## src/rtl/uart_rx_deser_pkg.sv

```systemverilog
// Shared definitions for the UART receive path: FSM state encoding, frame
// width and the baud divisor helper that the transmit side will reuse.
package uart_rx_deser_pkg;

  localparam int UART_DATA_BITS = 8;

  typedef enum logic [2:0] {
    ST_IDLE      = 3'd0,
    ST_START     = 3'd1,
    ST_DATA      = 3'd2,
    ST_STOP      = 3'd3,
    ST_WAIT_IDLE = 3'd4
  } rx_state_e;

  // Core clocks per serial bit; integer division, callers keep the result >= 4.
  function automatic int clks_per_bit(input int clk_freq, input int baud_rate);
    return clk_freq / baud_rate;
  endfunction

endpackage

```

## src/rtl/uart_rx_fifo.sv

```systemverilog
// Small synchronous byte FIFO between the receiver and the MMIO read path.
// Pointers carry an extra wrap bit so full and empty are told apart without a
// separate counter. The head entry is read straight from storage (no
// fall-through), and storage is cleared on reset so rdata is never X.
module uart_rx_fifo #(
  parameter int DEPTH = 4,
  parameter int WIDTH = 8
) (
  input  logic             clk,
  input  logic             rst,
  input  logic             push,
  input  logic [WIDTH-1:0] wdata,
  output logic             full,
  input  logic             pop,
  output logic [WIDTH-1:0] rdata,
  output logic             empty
);

  localparam int AW = $clog2(DEPTH);

  logic [WIDTH-1:0] mem_q [DEPTH];
  logic [WIDTH-1:0] mem_d [DEPTH];
  logic [AW:0]      wr_ptr_q, wr_ptr_d;
  logic [AW:0]      rd_ptr_q, rd_ptr_d;
  logic             do_push;
  logic             do_pop;

  assign empty = (wr_ptr_q == rd_ptr_q);
  assign full  = (wr_ptr_q[AW] != rd_ptr_q[AW]) &&
                 (wr_ptr_q[AW-1:0] == rd_ptr_q[AW-1:0]);
  assign rdata = mem_q[rd_ptr_q[AW-1:0]];

  // A push into a full FIFO only lands when the head is popped in the same cycle.
  always_comb begin
    do_pop   = pop && !empty;
    do_push  = push && (!full || do_pop);
    mem_d    = mem_q;
    wr_ptr_d = wr_ptr_q;
    rd_ptr_d = rd_ptr_q;
    if (do_push) begin
      mem_d[wr_ptr_q[AW-1:0]] = wdata;
      wr_ptr_d                = wr_ptr_q + 1'b1;
    end
    if (do_pop) begin
      rd_ptr_d = rd_ptr_q + 1'b1;
    end
  end

  // Storage and pointer registers.
  always_ff @(posedge clk) begin
    if (rst) begin
      mem_q    <= '{default: '0};
      wr_ptr_q <= '0;
      rd_ptr_q <= '0;
    end else begin
      mem_q    <= mem_d;
      wr_ptr_q <= wr_ptr_d;
      rd_ptr_q <= rd_ptr_d;
    end
  end

endmodule

```

## src/rtl/uart_rx_deser.sv

```systemverilog
// 8N1 serial receiver: synchronizes the raw line, finds the start edge, samples
// each bit near its midpoint with a baud counter, and queues good bytes in a
// small FIFO. Framing errors and FIFO overruns are reported as 1-cycle pulses.
module uart_rx_deser
  import uart_rx_deser_pkg::*;
#(
  parameter int CLK_FREQ   = 27_000_000,
  parameter int BAUD_RATE  = 115_200,
  parameter int FIFO_DEPTH = 4
) (
  input  logic       clk,
  input  logic       rst,
  input  logic       uart_rx,
  output logic [7:0] rdata,
  output logic       rvalid,
  input  logic       rready,
  output logic       busy,
  output logic       frame_err,
  output logic       overrun
);

  localparam int CLKS_PER_BIT = clks_per_bit(CLK_FREQ, BAUD_RATE);
  localparam int CNT_W        = $clog2(CLKS_PER_BIT);
  localparam int IDX_W        = $clog2(UART_DATA_BITS);

  localparam logic [CNT_W-1:0] HALF_LOAD = CNT_W'(CLKS_PER_BIT / 2 - 1);
  localparam logic [CNT_W-1:0] FULL_LOAD = CNT_W'(CLKS_PER_BIT - 1);
  localparam logic [IDX_W-1:0] LAST_IDX  = IDX_W'(UART_DATA_BITS - 1);

  rx_state_e                 state_q, state_d;
  logic                      sync1_q, sync1_d;
  logic                      sync2_q, sync2_d;
  logic [CNT_W-1:0]          cnt_q, cnt_d;
  logic [IDX_W-1:0]          idx_q, idx_d;
  logic [UART_DATA_BITS-1:0] shift_q, shift_d;
  logic                      busy_q, busy_d;
  logic                      frame_err_q, frame_err_d;
  logic                      overrun_q, overrun_d;
  logic                      rxs;
  logic                      expired;
  logic                      fifo_push;
  logic                      fifo_pop;
  logic                      fifo_full;
  logic                      fifo_empty;

  assign rxs       = sync2_q;
  assign expired   = (cnt_q == '0);
  assign rvalid    = !fifo_empty;
  assign fifo_pop  = rready && rvalid;
  assign busy      = busy_q;
  assign frame_err = frame_err_q;
  assign overrun   = overrun_q;

  // Next-state logic for the synchronizer, baud counter, bit index, shifter and FSM.
  always_comb begin
    sync1_d     = uart_rx;
    sync2_d     = sync1_q;
    state_d     = state_q;
    cnt_d       = cnt_q;
    idx_d       = idx_q;
    shift_d     = shift_q;
    fifo_push   = 1'b0;
    frame_err_d = 1'b0;
    overrun_d   = 1'b0;
    case (state_q)
      ST_IDLE: begin
        if (!rxs) begin
          cnt_d   = HALF_LOAD;
          state_d = ST_START;
        end
      end
      ST_START: begin
        if (!expired) begin
          cnt_d = cnt_q - 1'b1;
        end else if (!rxs) begin
          idx_d   = '0;
          cnt_d   = FULL_LOAD;
          state_d = ST_DATA;
        end else begin
          state_d = ST_IDLE;
        end
      end
      ST_DATA: begin
        if (!expired) begin
          cnt_d = cnt_q - 1'b1;
        end else begin
          shift_d[idx_q] = rxs;
          cnt_d          = FULL_LOAD;
          if (idx_q == LAST_IDX) begin
            state_d = ST_STOP;
          end else begin
            idx_d = idx_q + 1'b1;
          end
        end
      end
      ST_STOP: begin
        if (!expired) begin
          cnt_d = cnt_q - 1'b1;
        end else if (rxs) begin
          fifo_push = 1'b1;
          overrun_d = fifo_full && !fifo_pop;
          state_d   = ST_IDLE;
        end else begin
          frame_err_d = 1'b1;
          state_d     = ST_WAIT_IDLE;
        end
      end
      ST_WAIT_IDLE: begin
        if (rxs) begin
          state_d = ST_IDLE;
        end
      end
      default: begin
        state_d = ST_IDLE;
      end
    endcase
    busy_d = (state_d != ST_IDLE);
  end

  // Receiver registers; the synchronizer resets to the idle-high line level.
  always_ff @(posedge clk) begin
    if (rst) begin
      sync1_q     <= 1'b1;
      sync2_q     <= 1'b1;
      state_q     <= ST_IDLE;
      cnt_q       <= '0;
      idx_q       <= '0;
      shift_q     <= '0;
      busy_q      <= 1'b0;
      frame_err_q <= 1'b0;
      overrun_q   <= 1'b0;
    end else begin
      sync1_q     <= sync1_d;
      sync2_q     <= sync2_d;
      state_q     <= state_d;
      cnt_q       <= cnt_d;
      idx_q       <= idx_d;
      shift_q     <= shift_d;
      busy_q      <= busy_d;
      frame_err_q <= frame_err_d;
      overrun_q   <= overrun_d;
    end
  end

  uart_rx_fifo #(
    .DEPTH (FIFO_DEPTH),
    .WIDTH (UART_DATA_BITS)
  ) u_fifo (
    .clk   (clk),
    .rst   (rst),
    .push  (fifo_push),
    .wdata (shift_q),
    .full  (fifo_full),
    .pop   (fifo_pop),
    .rdata (rdata),
    .empty (fifo_empty)
  );

endmodule

```

## config.mk

```make
export PLATFORM = asap7
export DESIGN_NAME = uart_rx_deser
export DESIGN_NICKNAME = d
export VERILOG_FILES = /design/src/rtl/uart_rx_deser_pkg.sv /design/src/rtl/uart_rx_fifo.sv /design/src/rtl/uart_rx_deser.sv
export SDC_FILE = /design/constraint.sdc
export NUM_CORES = 1
export LEC_CHECK = 0
export ABC_AREA = 0
export BUFFER_PORTS_ARGS = -buffer_cell BUFx2_ASAP7_75t_R
export CAP_MARGIN = 5
export CORE_MARGIN = 2
export CORE_UTILIZATION = 60
export CORNER = BC
export DETAILED_ROUTE_END_ITERATION = 16
export MAX_ROUTING_LAYER = M5
export PLACE_DENSITY_LB_ADDON = 0.05
export SLEW_MARGIN = 20
export SYNTH_ARGS = -nofsm -noshare
export SYNTH_HDL_FRONTEND = slang
export SYNTH_SLANG_ARGS = --single-unit
```

## constraint.sdc

```tcl
# times in ps, capacitances in fF
create_clock -name clk -period 510 [get_ports clk]
set_input_delay 51 -clock clk [delete_from_list [all_inputs] [get_ports clk]]
set_output_delay 51 -clock clk [all_outputs]
set_load 1 [all_outputs]
```

# ---- Word-level counts from Yosys, hierarchy flattened
# Index checks and enable logic that the tools add are counted.
dict set report word_totals {
  output_inout_bits 12
  in_bits 4
  reg_bits 65
}
dict set report op_classes {
  n_eq_ne 15
  n_addsub 4
  n_reduce_logical 21
  bitwise_logic 5
  order_cmp 5
  muxes 33
}
# cell count
set ops {}
lappend ops {{$mux 8} 8}
lappend ops {{$mux 3} 11}
lappend ops {{$bwmux 32} 1}
lappend ops {{$pmux 8 s4} 1}
lappend ops {{$bmux 8 s2} 1}
lappend ops {{$demux 8 s2} 1}
lappend ops {{$pmux 3 s5} 1}
lappend ops {{$ne 2x2->1 const B} 6}
lappend ops {{$add 3x1->3 const B} 3}
lappend ops {{$bwmux 8} 1}
lappend ops {{$logic_not 8->1} 1}
lappend ops {{$sub 8x1->8 const B} 1}
lappend ops {{$logic_and 1x1->1} 7}
lappend ops {{$eq 3x2->1 const B} 2}
lappend ops {{$eq 3x3->1 const B} 2}
lappend ops {{$ge 3x3->1 const B} 2}
lappend ops {{$not 2->3} 2}
lappend ops {{$pmux 3 s2} 1}
lappend ops {{$mux 1} 5}
lappend ops {{$reduce_and 5->1} 1}
lappend ops {{$lt 3x4->1 const B} 1}
lappend ops {{$reduce_and 4->1} 1}
lappend ops {{$reduce_bool 4->1} 1}
lappend ops {{$reduce_or 4->1} 1}
lappend ops {{17 further kinds} 21}

# ---- Longest topological paths before layout
# Gate-level depths: netlist (run 1).
dict set report depth {
  ltp_word 6
  ltp_mapped 7
  mapped_depth_nobuf 4
}

# ---- Cells and area by module
# A second synthesis (run 1) with hierarchy kept.
dict set report hier_totals {
  hier_cells 404
  hier_area_um2 50.068
}
# mod seq_area_each_um2 n_inst area_each_um2 cells_each
set by_module_without_submodules {}
lappend by_module_without_submodules {uart_rx_fifo 11.081 1 28.868 232}
lappend by_module_without_submodules {uart_rx_deser 7.873 1 21.199 172}

# ---- Worst setup path after synthesis (run 1)
# Ideal clock, no wire load.
dict set report synth_timing {
  kind {register -> register}
  from {reg u_fifo.rd_ptr_q[1]}
  to {reg overrun_q (netlist: overrun)}
  n_path_buf 3
  setup_time_ps 15.0
  t_required_ps 495.0
  path_slack_ps 315.4
  stages_incl_launch_ff 8
  arrival_ps 179.6
  path_cell_list {DFFHQNx1 BUFx6f XOR2x2 OR4x1 BUFx6f BUFx6f OR5x1 INVx2}
}
dict set report synth_between {
  elab_chain_len 5
}
# item line_no
set synth_rtl {}
lappend synth_rtl {{from (decl)} uart_rx_fifo.sv:24} ;# logic [AW:0] rd_ptr_q, rd_ptr_d;
lappend synth_rtl {{from (signal assigned)} uart_rx_fifo.sv:58} ;# rd_ptr_q <= rd_ptr_d;
lappend synth_rtl {{$eq 3x3->1} uart_rx_fifo.sv:28} ;# assign empty = (wr_ptr_q == rd_ptr_q);
lappend synth_rtl {{$logic_not 1->1} uart_rx_deser.sv:48} ;# assign rvalid = !fifo_empty;
lappend synth_rtl {{$logic_and 1x1->1} uart_rx_deser.sv:49} ;# assign fifo_pop = rready && rvalid;
lappend synth_rtl {{$logic_not 1->1} uart_rx_deser.sv:101} ;# overrun_d = fifo_full && !fifo_pop;
lappend synth_rtl {{$logic_and 1x1->1 (*)} uart_rx_deser.sv:101}
lappend synth_rtl {{to (signal assigned)} uart_rx_deser.sv:141} ;# overrun_q <= overrun_d;
lappend synth_rtl {{to (decl)} uart_rx_deser.sv:38} ;# logic overrun_q, overrun_d;
# Every way passes the cells marked *; elsewhere a longest branch is shown, timed or not.
# A chain may end at the register's enable or synchronous reset.

# ---- Worst setup path after layout (run 1)
dict set report layout_timing {
  from {reg u_fifo.wr_ptr_q[1]}
  to {reg u_fifo.mem_q[11] (netlist bit)}
}
dict set report layout_between {
  elab_chain_len 6
}
# item line_no
set layout_rtl {}
lappend layout_rtl {{from (decl)} uart_rx_fifo.sv:23} ;# logic [AW:0] wr_ptr_q, wr_ptr_d;
lappend layout_rtl {{from (signal assigned)} uart_rx_fifo.sv:57} ;# wr_ptr_q <= wr_ptr_d;
lappend layout_rtl {{$not 2->3 (implied by the code) or $eq 3x3->1 (tied branches)} {uart_rx_fifo.sv:41, uart_rx_fifo.sv:28}}
lappend layout_rtl {{$ge 3x3->1 (implied by the code) (tied with other cells)} uart_rx_fifo.sv:41} ;# mem_d[wr_ptr_q[AW-1:0]] = wdata;
lappend layout_rtl {{$logic_and 1x1->1, on equally long branches} {uart_rx_fifo.sv:41, uart_rx_deser.sv:49}}
lappend layout_rtl {{$mux 8 (implied by the code) or $logic_and 1x1->1 (tied branches)} {uart_rx_fifo.sv:41, uart_rx_fifo.sv:35}}
lappend layout_rtl {{$demux 8 s2 or $logic_or 1x1->1 (tied branches)} {uart_rx_fifo.sv:41, uart_rx_fifo.sv:36}}
lappend layout_rtl {{$bwmux 32 or $logic_and 1x1->1 (tied branches)} {uart_rx_fifo.sv:41, uart_rx_fifo.sv:36}}
lappend layout_rtl {{to (signal assigned)} uart_rx_fifo.sv:56} ;# mem_q <= mem_d;
lappend layout_rtl {{to (decl)} uart_rx_fifo.sv:21} ;# logic [WIDTH-1:0] mem_q [DEPTH];
# Parallel ways exist; a longest one is shown, timed or not.

==> impl_metrics.py, run 1 <==
metrics = {
    "global_route": {
        "gr-total-overflow": 0,
        "grt_use_total_pct": 8.911,
        "largest_net_degree_at_the_start_of_global_routing": 51,
        "grt.m4_usage_pct": 1.543,
        "grt.busiest_layer": "M2",
        "grt_pass1_wl_um": 1655,
        "grtUsagem3_pct": 14.02,
        "via_count_of_the_first_global_routing_pass": 3488,
        "use_m2_pct": 15.33,
    },
    "critical_path": {
        "cp_cell_sequence": "XOR2x2, OR4x1, NAND3x2, AOI211x1",
        "crit_buf_inv": 0,
        "reg2regPathDepth": 4,
        "critPathTopFamily": "simple AND/OR/NAND/NOR gates",
        "worst-path-max-fanout": 38,
        "critical_path_required_ps": 552,
        "cp-end-kind": "flip-flop",
        "cpMaxStageDelayCell": "OR4x1_ASAP7_75t_R",
        "timing.critical_path.arrival_ps": 347,
        "worstSetupPathDepth": 4,
        "critPathKind": "reg2reg",
        "slowest_delay_ps": 96,
        "critical_path.startpoint_type": "flip-flop",
    },
    "timing": {
        "report.final.hold_viol_count": 0,
        "skew_ps": 3.603,
        "maxSlewViolCount": 0,
        "rsz0062_at_grt": "no",
        "remaining_max_slew_budget_at_the_tightest_pin_pct": 35.39,
        "maxClockFrequency_ghz": 3.273,
        "timing_worst_slew_pin_value_ps": 206.8,
        "final_cycle_share_pct": 59.90,
        "finalSetupTns_ps": 0,
        "timing.final.crit_period_ps": 305.5,
        "setup-violations-final": 0,
    },
    "cells_and_area": {
        "num_antenna_cells": 0,
        "final.fill_count": 487,
        "multi_input_area_um2": 31.27,
        "finalNetCount": 398,
        "area_growth_syn_to_layout_pct": 3.824,
        "layout.core_utilization_pct": 65.34,
        "post_layout_nonfiller_instances": 467,
        "final-seq-area_um2": 18.95,
        "layout_common_cells": "DFFHQNx1_ASAP7_75t_R, AO21x1_ASAP7_75t_R, NOR2x1_ASAP7_75t_R",
        "layout-drive-gt1-share_pct": 24.06,
        "commonest_non_fill_non_tap_cell_in_the_layout": "DFFHQNx1_ASAP7_75t_R",
    },
    "power_and_ir_drop": {
        "power.share.clock_pct": 42.2,
        "total_switching_power_uw": 114.1,
        "power_per_cell_area_nw_per_um2": 7326,
        "total_power_uw": 417.6,
        "power.static_leakage_nw": 33.98,
        "worst_ir_drop_vdd_v": 0.002444,
        "p_int_uw": 303.5,
        "share_comb_of_total_power_pct": 10.4,
        "net_switching_fraction_of_the_power_pct": 27.32,
        "power.sequential.fraction_pct": 47.4,
    },
    "clock_tree": {
        "post_cts_hold_buffer_count": 0,
        "cts_resized": 0,
        "cts_root_buffer": "BUFx2_ASAP7_75t_R",
        "worst_setup_hold_path_clk_slew_ps": 27,
        "cts.sinks": 65,
        "max-clock-path-buffers": 2,
        "post-cts-setup-buffer-count": 0,
        "cts_tree": "done",
        "htree_num_levels": 3,
        "tritoncts_buffer_count": 9,
        "worst_skew_pair.late_latency_ps": 46,
    },
    "placed_design": {
        "globalplace.congestion": 0.5966,
        "dp.cells": 451,
        "place.port_buffers": 15,
        "dp_hpwl_um": 691,
    },
    "floorplanning": {
        "starting_utilization_of_the_core_area_pct": 62.93,
        "design.portCount": 16,
        "floorplan.die.width_um": 13.57,
        "row_count": 34,
        "die_y_um": 13.57,
        "core_um2": 87.25,
        "fp.dieArea_um2": 184.0,
    },
    "route": {
        "drt-initial-drc-count": 100,
        "m2Wirelength_um": 418,
        "route.final.wire_length_um": 1027,
        "drc": 0,
        "drt-pass1-iter-count": 4,
        "route.vias.total": 3736,
        "route.m3.wl_um": 523,
        "wl_m4_um": 58,
        "residual_antenna_violating_net_count_after_detailed_routing": 0,
        "wire_per_inst_um": 2.199,
        "post_drt_via_cell_ratio": 8.000,
    },
    "logic_synthesis": {
        "synthFlopType": "DFFHQNx1_ASAP7_75t_R",
        "mean_instance_size_in_the_synthesized_netlist_um2": 0.1352,
        "synthArstFlopShare_pct": 0,
        "synth-seq-cells": 65,
        "post_syn_instances": 406,
        "post_synth_num_cell_types": 38,
        "yosysWarningCount": 1,
        "seq_area_frac_synth_pct": 34.52,
        "syn-cell-area_um2": 54.91,
        "synthesis.nets": 410,
    },
    "job": {
        "max_cap_viol_count": 0,
    },
    "min_path": {
        "hold_depth": 2,
        "hp-class": "in2reg",
    },
    "status": {
        "outcome": "completed",
    },
}
[cell type report]
| class | count | share of cell area (%) |
|---|---|---|
| clock inverter | 3 | 0.4859 |
| multi-input combinational | 270 | 54.86 |
| tap | 68 | 3.478 |
| sequential | 65 | 33.25 |
| timing repair buffer | 17 | 2.225 |
| inverter | 31 | 2.404 |
| clock buffer | 13 | 3.299 |
[worst reg2reg max path, delay by kind of cell (launching register included)]
family	cells	stage delay [ps]
simple gates	2	168
flops	1	70
xor+xnor	1	37
compound gates	1	26
[per-stage QoR]
stage / setup slack, ps / hold WS (ps) / instance area [um^2]
after CTS: 215.4 / 15.25 / 57.01
after global routing: 197.4 / 12.91 / 57.01
after detailed placement: 214.4 / 31.77 / 54.85
after floorplan: 315.4 / 30.38 / 54.91
after global placement: 220.5 / 31.03 / 54.85
final: 204.5 / 15.83 / 57.01
[per-layer routing]
layer | share of wire, % | up-vias
M7 | 0 | -
M2 | 41 | 2047
M4 | 5.6 | 23
M1 | - | 1494
M5 | 2.6 | 0
M6 | 0 | 0
M3 | 51 | 172
[power groups by stage]
stage	clock network [mW]	registers [mW]	logic, mW
2_1_floorplan	0	0.203	0.0486
3_5_place_dp	0	0.206	0.0431
5_1_grt	0.184	0.198	0.0453
3_3_place_gp	0	0.206	0.0427
6_report	0.176	0.198	0.0436
4_1_cts	0.177	0.198	0.0431
[flip-flops by register name, summed over array words and instances (netlist names)]
name / cells
overrun: 1
rxs: 1
u_fifo.wr_ptr_q: 3
sync1_q: 1
u_fifo.rd_ptr_q: 3
state_q: 3
shift_q: 8
cnt_q: 8
u_fifo.mem_q: 32
frame_err: 1
busy: 1
idx_q: 3
[Yosys cell counts, types with 3 or more instances]
library cell / number / area (um^2)
DFFHQNx1_ASAP7_75t_R: 65 / 18.95
AO21x1_ASAP7_75t_R: 32 / 2.799
NOR2x1_ASAP7_75t_R: 32 / 2.799
INVx1_ASAP7_75t_R: 30 / 1.312
BUFx2_ASAP7_75t_R: 29 / 2.114
AND5x1_ASAP7_75t_R: 28 / 3.266
AOI211x1_ASAP7_75t_R: 23 / 4.024
AND4x1_ASAP7_75t_R: 22 / 2.245
OA211x2_ASAP7_75t_R: 20 / 2.333
NAND2x1_ASAP7_75t_R: 15 / 1.312
OAI21x1_ASAP7_75t_R: 11 / 1.283
OR2x2_ASAP7_75t_R: 11 / 0.9623
OR5x1_ASAP7_75t_R: 11 / 1.283
AND2x2_ASAP7_75t_R: 10 / 0.8748
AND3x1_ASAP7_75t_R: 9 / 0.7873
BUFx3_ASAP7_75t_R: 7 / 0.6124
AO221x1_ASAP7_75t_R: 4 / 0.5832
AOI21x1_ASAP7_75t_R: 4 / 0.4666
BUFx6f_ASAP7_75t_R: 4 / 0.5832
OR3x1_ASAP7_75t_R: 4 / 0.3499
XNOR2x2_ASAP7_75t_R: 4 / 0.6415
XOR2x2_ASAP7_75t_R: 4 / 0.6415
AO32x1_ASAP7_75t_R: 3 / 0.3499
AOI221x1_ASAP7_75t_R: 3 / 0.6124
OR4x1_ASAP7_75t_R: 3 / 0.3062
[logic make-up after synthesis]
kind of cell | after synthesis | synth area share [%]
simple gates | 152 | 28.54
compound gates | 110 | 26.08
buf+inv | 71 | 8.524
flops | 65 | 34.52
xor+xnor | 8 | 2.337
[worst paths after layout]
path	start	endpoint	slack [ps]
worst max-delay path	u_fifo.wr_ptr_q[1]$_SDFFE_PP0P_	u_fifo.mem_q[11]$_SDFFE_PP0P_	204
worst min-delay path	uart_rx	sync1_q$_SDFF_PP1_	16
worst max register to register	u_fifo.wr_ptr_q[1]$_SDFFE_PP0P_	u_fifo.mem_q[11]$_SDFFE_PP0P_	204
worst min register to register	sync1_q$_SDFF_PP1_	rxs$_SDFF_PP1_	32
Power figures use the tool's default switching activity.
==> inputs of run 2 (changes only) <==
Settings changed: CORE_UTILIZATION 60 to 56.
Clock period 510 ps to 255 ps, I/O delays scaled along.
==> impl_metrics.py, run 2 (synthesis results as in run 1) <==
metrics = {
    "placed_design": {
        "globalplace.congestion": 0.5785,
        "place.port_buffers": 15,
        "dp_hpwl_um": 687.7,
        "dpl-instance-area_um2": 55.96,
    },
    "min_path": {
        "hold_path.startpoint": "uart_rx",
        "hold_endpoint": "sync1_q$_SDFF_PP1_",
        "hold_depth": 4,
        "hp-class": "in2reg",
    },
    "floorplanning": {
        "row_count": 36,
        "floorplan.die.width_um": 13.90,
        "fp.dieArea_um2": 193.3,
        "design.portCount": 16,
        "starting_utilization_of_the_core_area_pct": 57.48,
        "die_y_um": 13.90,
        "core_um2": 95.53,
    },
    "cells_and_area": {
        "finalNetCount": 410,
        "final.fill_count": 518,
        "area_growth_syn_to_layout_pct": 6.506,
        "stdcell_area_um2": 58.48,
        "registers.top_by_ff_count": "u_fifo.mem_q",
        "commonest_non_fill_non_tap_cell_in_the_layout": "DFFHQNx1_ASAP7_75t_R",
        "multi_input_area_um2": 31.27,
        "layout_top_registers": "u_fifo.mem_q (32), cnt_q (8), shift_q (8)",
        "layout.core_utilization_pct": 61.22,
        "largest_reg_flops": 32,
        "layout-drive-gt1-share_pct": 26.28,
        "layout_common_cells": "DFFHQNx1_ASAP7_75t_R, AO21x1_ASAP7_75t_R, NOR2x1_ASAP7_75t_R",
        "num_antenna_cells": 0,
        "final-seq-area_um2": 18.95,
    },
    "status": {
        "outcome": "completed",
    },
    "clock_tree": {
        "worst_skew_pair.late_latency_ps": 47,
        "cts_root_buffer": "BUFx2_ASAP7_75t_R",
        "cts_tree": "done",
        "cts.sinks": 65,
        "htree_num_levels": 3,
        "post-cts-setup-buffer-count": 0,
        "max-clock-path-buffers": 2,
        "worst_setup_hold_path_clk_slew_ps": 28,
        "tritoncts_buffer_count": 9,
    },
    "critical_path": {
        "critical_path.startpoint_type": "flip-flop",
        "critical_path_required_ps": 230,
        "critPathKind": "reg2out",
        "worst-path-max-fanout": 9,
        "crit-reg2reg-launch": "cnt_q[1]$_SDFFE_PP0P_",
        "cp-end-kind": "output pin",
        "timing.critical_path.arrival_ps": 213,
        "r2r_slack_ps": 30,
        "r2r-end": "u_fifo.wr_ptr_q[0]$_SDFFE_PP0P_",
        "reg2regPathDepth": 4,
    },
    "power_and_ir_drop": {
        "power_per_cell_area_nw_per_um2": 14830,
        "worst_ir_drop_vdd_v": 0.006086,
        "power.static_leakage_nw": 35.94,
    },
    "timing": {
        "final_cycle_share_pct": 93.62,
        "maxSlewViolCount": 0,
        "timing.final.crit_period_ps": 238.7,
        "maxClockFrequency_ghz": 4.189,
        "rsz0062_at_grt": "no",
        "skew_ps": 4.367,
        "remaining_max_slew_budget_at_the_tightest_pin_pct": 63.22,
        "timing_worst_slew_pin_value_ps": 117.7,
        "setup-violations-final": 0,
        "report.final.hold_viol_count": 0,
        "finalSetupTns_ps": 0,
        "hold_slack_ps": 12.99,
    },
    "route": {
        "drc": 0,
        "drt-pass1-iter-count": 4,
        "drt-initial-drc-count": 136,
        "residual_antenna_violating_net_count_after_detailed_routing": 0,
        "route.vias.total": 3725,
        "post_drt_via_cell_ratio": 7.712,
        "route.final.wire_length_um": 1015,
        "wire_per_inst_um": 2.101,
    },
    "job": {
        "max_cap_viol_count": 0,
    },
    "global_route": {
        "gr-total-overflow": 0,
        "largest_net_degree_at_the_start_of_global_routing": 61,
        "grt_pass1_wl_um": 1687,
        "via_count_of_the_first_global_routing_pass": 3432,
        "grt_use_total_pct": 8.435,
    },
}
-- run 2: what timing repair did --
action	4_1_cts	5_1_grt
endpoints found under the hold margin	1	0
gates resized for setup	0	0
hold buffers	2	0
-- run 2: worst max-delay path by stage --
stage	from	endpoint	slack, ps
after detailed placement	cnt_q[1]$_SDFFE_PP0P_	u_fifo.wr_ptr_q[0]$_SDFFE_PP0P_	38
after floorplan	u_fifo.rd_ptr_q[1]$_SDFFE_PP0P_	overrun$_SDFF_PP0_	60
after CTS	u_fifo.rd_ptr_q[0]$_SDFFE_PP0P_	rdata[1]	14
final	u_fifo.rd_ptr_q[1]$_SDFFE_PP0P_	rdata[0]	16
after global routing	u_fifo.rd_ptr_q[1]$_SDFFE_PP0P_	rdata[0]	4
after global placement	cnt_q[1]$_SDFFE_PP0P_	u_fifo.wr_ptr_q[0]$_SDFFE_PP0P_	40
-- run 2: through the flow --
stage / worst slack [ps] / instances / power (mW)
global route: 4.357 / 483 / 0.8874
CTS: 14.21 / 483 / 0.8699
floorplan: 60.40 / 406 / 0.5042
detailed placement: 37.97 / 465 / 0.4989
global placement: 40.33 / 465 / 0.4981
finish: 16.27 / 483 / 0.8673
-- run 2: layout make-up --
type,instances,share of cell area [%]
multi-input cells,270,53.48
repair buffers,29,4.114
flip-flops and latches,65,32.41
clock buffers,14,3.690
inverters,31,2.344
well taps,72,3.590
clock inverters,2,0.3740
-- run 2: metal layers --
metal,GRT usage (%),wire (um),vias to the layer above
M4,1.401,54,23
M2,14.03,390,2049
M7,-,0,-
M3,13.84,544,135
M5,1.954,25,0
M6,-,0,0
M1,-,-,1518
-- run 2: critical path, cell delays in order (launching register included) --
cell                  delay [ps]
DFFHQNx1_ASAP7_75t_R          61
INVx1_ASAP7_75t_R             46
OAI21x1_ASAP7_75t_R           25
AO21x1_ASAP7_75t_R            18
BUFx2_ASAP7_75t_R             14
-- run 2: report_power, final --
group / leakage [nW] / internal (mW) / total, mW / switching, mW
Sequential: 10.7 / 0.387 / 0.393 / 0.00581
Clock: 2.07 / 0.224 / 0.383 / 0.158
Combinational: 23.2 / 0.0253 / 0.0915 / 0.0661
==> inputs of run 3 (changes only) <==
Settings changed: RECOVER_POWER from default to 100.
==> impl_metrics.py, run 3 (synthesis results as in run 1) <==
metrics = {
    "power_and_ir_drop": {
        "worst_ir_drop_vdd_v": 0.006085,
        "power.static_leakage_nw": 35.48,
        "total_power_uw": 863.7,
        "power_per_cell_area_nw_per_um2": 14910,
    },
    "cells_and_area": {
        "final-seq-area_um2": 18.95,
        "finalNetCount": 410,
        "num_antenna_cells": 0,
        "commonest_non_fill_non_tap_cell_in_the_layout": "DFFHQNx1_ASAP7_75t_R",
        "registers.top_by_ff_count": "u_fifo.mem_q",
        "final.fill_count": 524,
        "stdcell_area_um2": 57.91,
        "largest_reg_flops": 32,
        "multi_input_area_um2": 30.78,
        "layout_top_registers": "u_fifo.mem_q (32), cnt_q (8), shift_q (8)",
        "layout_common_cells": "DFFHQNx1_ASAP7_75t_R, AO21x1_ASAP7_75t_R, NOR2x1_ASAP7_75t_R",
        "layout-drive-gt1-share_pct": 25.30,
        "area_growth_syn_to_layout_pct": 5.471,
    },
    "clock_tree": {
        "worst_setup_hold_path_clk_slew_ps": 28,
        "post-cts-setup-buffer-count": 0,
        "worst_skew_pair.late_latency_ps": 47,
        "tritoncts_buffer_count": 9,
        "cts.sinks": 65,
        "htree_num_levels": 3,
        "cts_root_buffer": "BUFx2_ASAP7_75t_R",
        "cts_tree": "done",
        "max-clock-path-buffers": 2,
    },
    "critical_path": {
        "r2r_slack_ps": 12,
        "critical_path.startpoint_type": "flip-flop",
        "reg2regPathDepth": 4,
        "r2r-end": "u_fifo.mem_q[14]$_SDFFE_PP0P_",
        "slowest_delay_ps": 56,
        "cp_cell_sequence": "AND5x1, AND2x4, NAND3x1, AOI211x1",
        "cpMaxStageDelayCell": "DFFHQNx1_ASAP7_75t_R",
        "worst-path-max-fanout": 50,
        "cp-end-kind": "flip-flop",
        "timing.critical_path.arrival_ps": 283,
        "critPathKind": "reg2reg",
        "critical_path_required_ps": 295,
        "crit_buf_inv": 0,
        "crit-reg2reg-launch": "cnt_q[1]$_SDFFE_PP0P_",
        "critPathTopFamily": "simple AND/OR/NAND/NOR gates",
        "timing.critical_path.from": "cnt_q[1]$_SDFFE_PP0P_",
    },
    "min_path": {
        "hp-class": "in2reg",
        "hold_endpoint": "sync1_q$_SDFF_PP1_",
        "hold_depth": 4,
        "hold_path.startpoint": "uart_rx",
    },
    "timing": {
        "final_cycle_share_pct": 95.17,
        "skew_ps": 4.537,
        "timing.final.crit_period_ps": 242.7,
        "maxClockFrequency_ghz": 4.121,
        "maxSlewViolCount": 0,
        "timing_worst_slew_pin_value_ps": 264.1,
        "rsz0062_at_grt": "no",
        "finalSetupTns_ps": 0,
        "report.final.hold_viol_count": 0,
        "setup-violations-final": 0,
        "remaining_max_slew_budget_at_the_tightest_pin_pct": 17.48,
    },
    "route": {
        "route.vias.total": 3769,
        "drt-pass1-iter-count": 3,
        "m2Wirelength_um": 393,
        "route.final.wire_length_um": 1025,
        "residual_antenna_violating_net_count_after_detailed_routing": 0,
        "wl_m4_um": 52,
        "drc": 0,
        "wire_per_inst_um": 2.122,
        "drt-initial-drc-count": 137,
        "route.m3.wl_um": 555,
        "post_drt_via_cell_ratio": 7.803,
    },
    "global_route": {
        "via_count_of_the_first_global_routing_pass": 3432,
        "grt_pass1_wl_um": 1687,
        "gr-total-overflow": 0,
        "largest_net_degree_at_the_start_of_global_routing": 61,
        "grt_use_total_pct": 8.435,
    },
    "floorplanning": {
        "row_count": 36,
        "fp.dieArea_um2": 193.3,
        "floorplan.die.width_um": 13.90,
        "die_y_um": 13.90,
        "design.portCount": 16,
        "starting_utilization_of_the_core_area_pct": 57.48,
        "core_um2": 95.53,
    },
    "status": {
        "outcome": "completed",
    },
    "placed_design": {
        "place.port_buffers": 15,
        "dpl-instance-area_um2": 55.96,
        "globalplace.congestion": 0.5785,
        "dp_hpwl_um": 687.7,
    },
    "job": {
        "max_cap_viol_count": 0,
    },
}
-- run 3: cell count changes in the layout (fill, tap and decap cells not counted) --
cell	previous run	this run
NAND3x1_ASAP7_75t_R	2	4
NAND2x2_ASAP7_75t_R	1	0
NAND2x1_ASAP7_75t_R	15	16
NAND3x2_ASAP7_75t_R	2	0
BUFx2_ASAP7_75t_R	27	28
BUFx6f_ASAP7_75t_R	2	1
AND5x2_ASAP7_75t_R	1	0
AND5x1_ASAP7_75t_R	28	29
-- run 3: worst reg2reg max path: cells and delay by family, from the launching register on --
kind             cells  stage delay [ps]
AO/OA/AOI/OAI        1               26
AND/OR/NAND/NOR      3              154
flip-flops           1               56
-- run 3: stage by stage --
| step | util [%] | cells | worst slack, ps | hold slack (ps) |
|---|---|---|---|---|
| floorplan | - | 406 | 60.40 | 30.05 |
| global placement | 58.58 | 465 | 40.33 | 31.50 |
| detailed placement | 58.58 | 465 | 37.97 | 31.85 |
| CTS | 61.22 | 483 | 14.21 | 11.69 |
| global route | 60.62 | 483 | 4.357 | 10.01 |
| finish | 60.62 | 483 | 12.31 | 12.70 |
-- run 3: per-layer routing --
metal  up-vias  track usage [%]  part of all wire (%)
M1        1520                -                     -
M2        2101            14.03                    38
M3         127            13.84                    54
M4          21            1.401                   5.1
M5           0            1.954                   2.3
M6           0                -                     0
M7           -                -                     0
-- run 3: what timing repair did --
action,CTS,global route
gates resized for setup,0,0
hold buffers,2,0
endpoints found under the hold margin,1,0
-- run 3: layout make-up --
cell class              instances  share of cell area, %
repair buffers                 29                  4.028
clock inverters                 2                 0.3776
well taps                      72                  3.625
inverters                      31                  2.367
flip-flops and latches         65                  32.73
multi-input cells             270                  53.15
clock buffers                  14                  3.726
-- run 3: worst max path at each step --
stage                                                 end  slack [ps]  cells past startpoint
final                       u_fifo.mem_q[14]$_SDFFE_PP0P_          12                      4
after global routing                             rdata[0]           4                      4
after CTS                                        rdata[1]          14                      5
after detailed placement  u_fifo.wr_ptr_q[0]$_SDFFE_PP0P_          38                      4
after global placement    u_fifo.wr_ptr_q[0]$_SDFFE_PP0P_          40                      4
after floorplan                        overrun$_SDFF_PP0_          60                      7
-- run 3: power breakdown --
group | internal (mW) | switching (mW)
sequential | 0.387 | 0.00557
combinational | 0.0237 | 0.0638
clock | 0.224 | 0.159
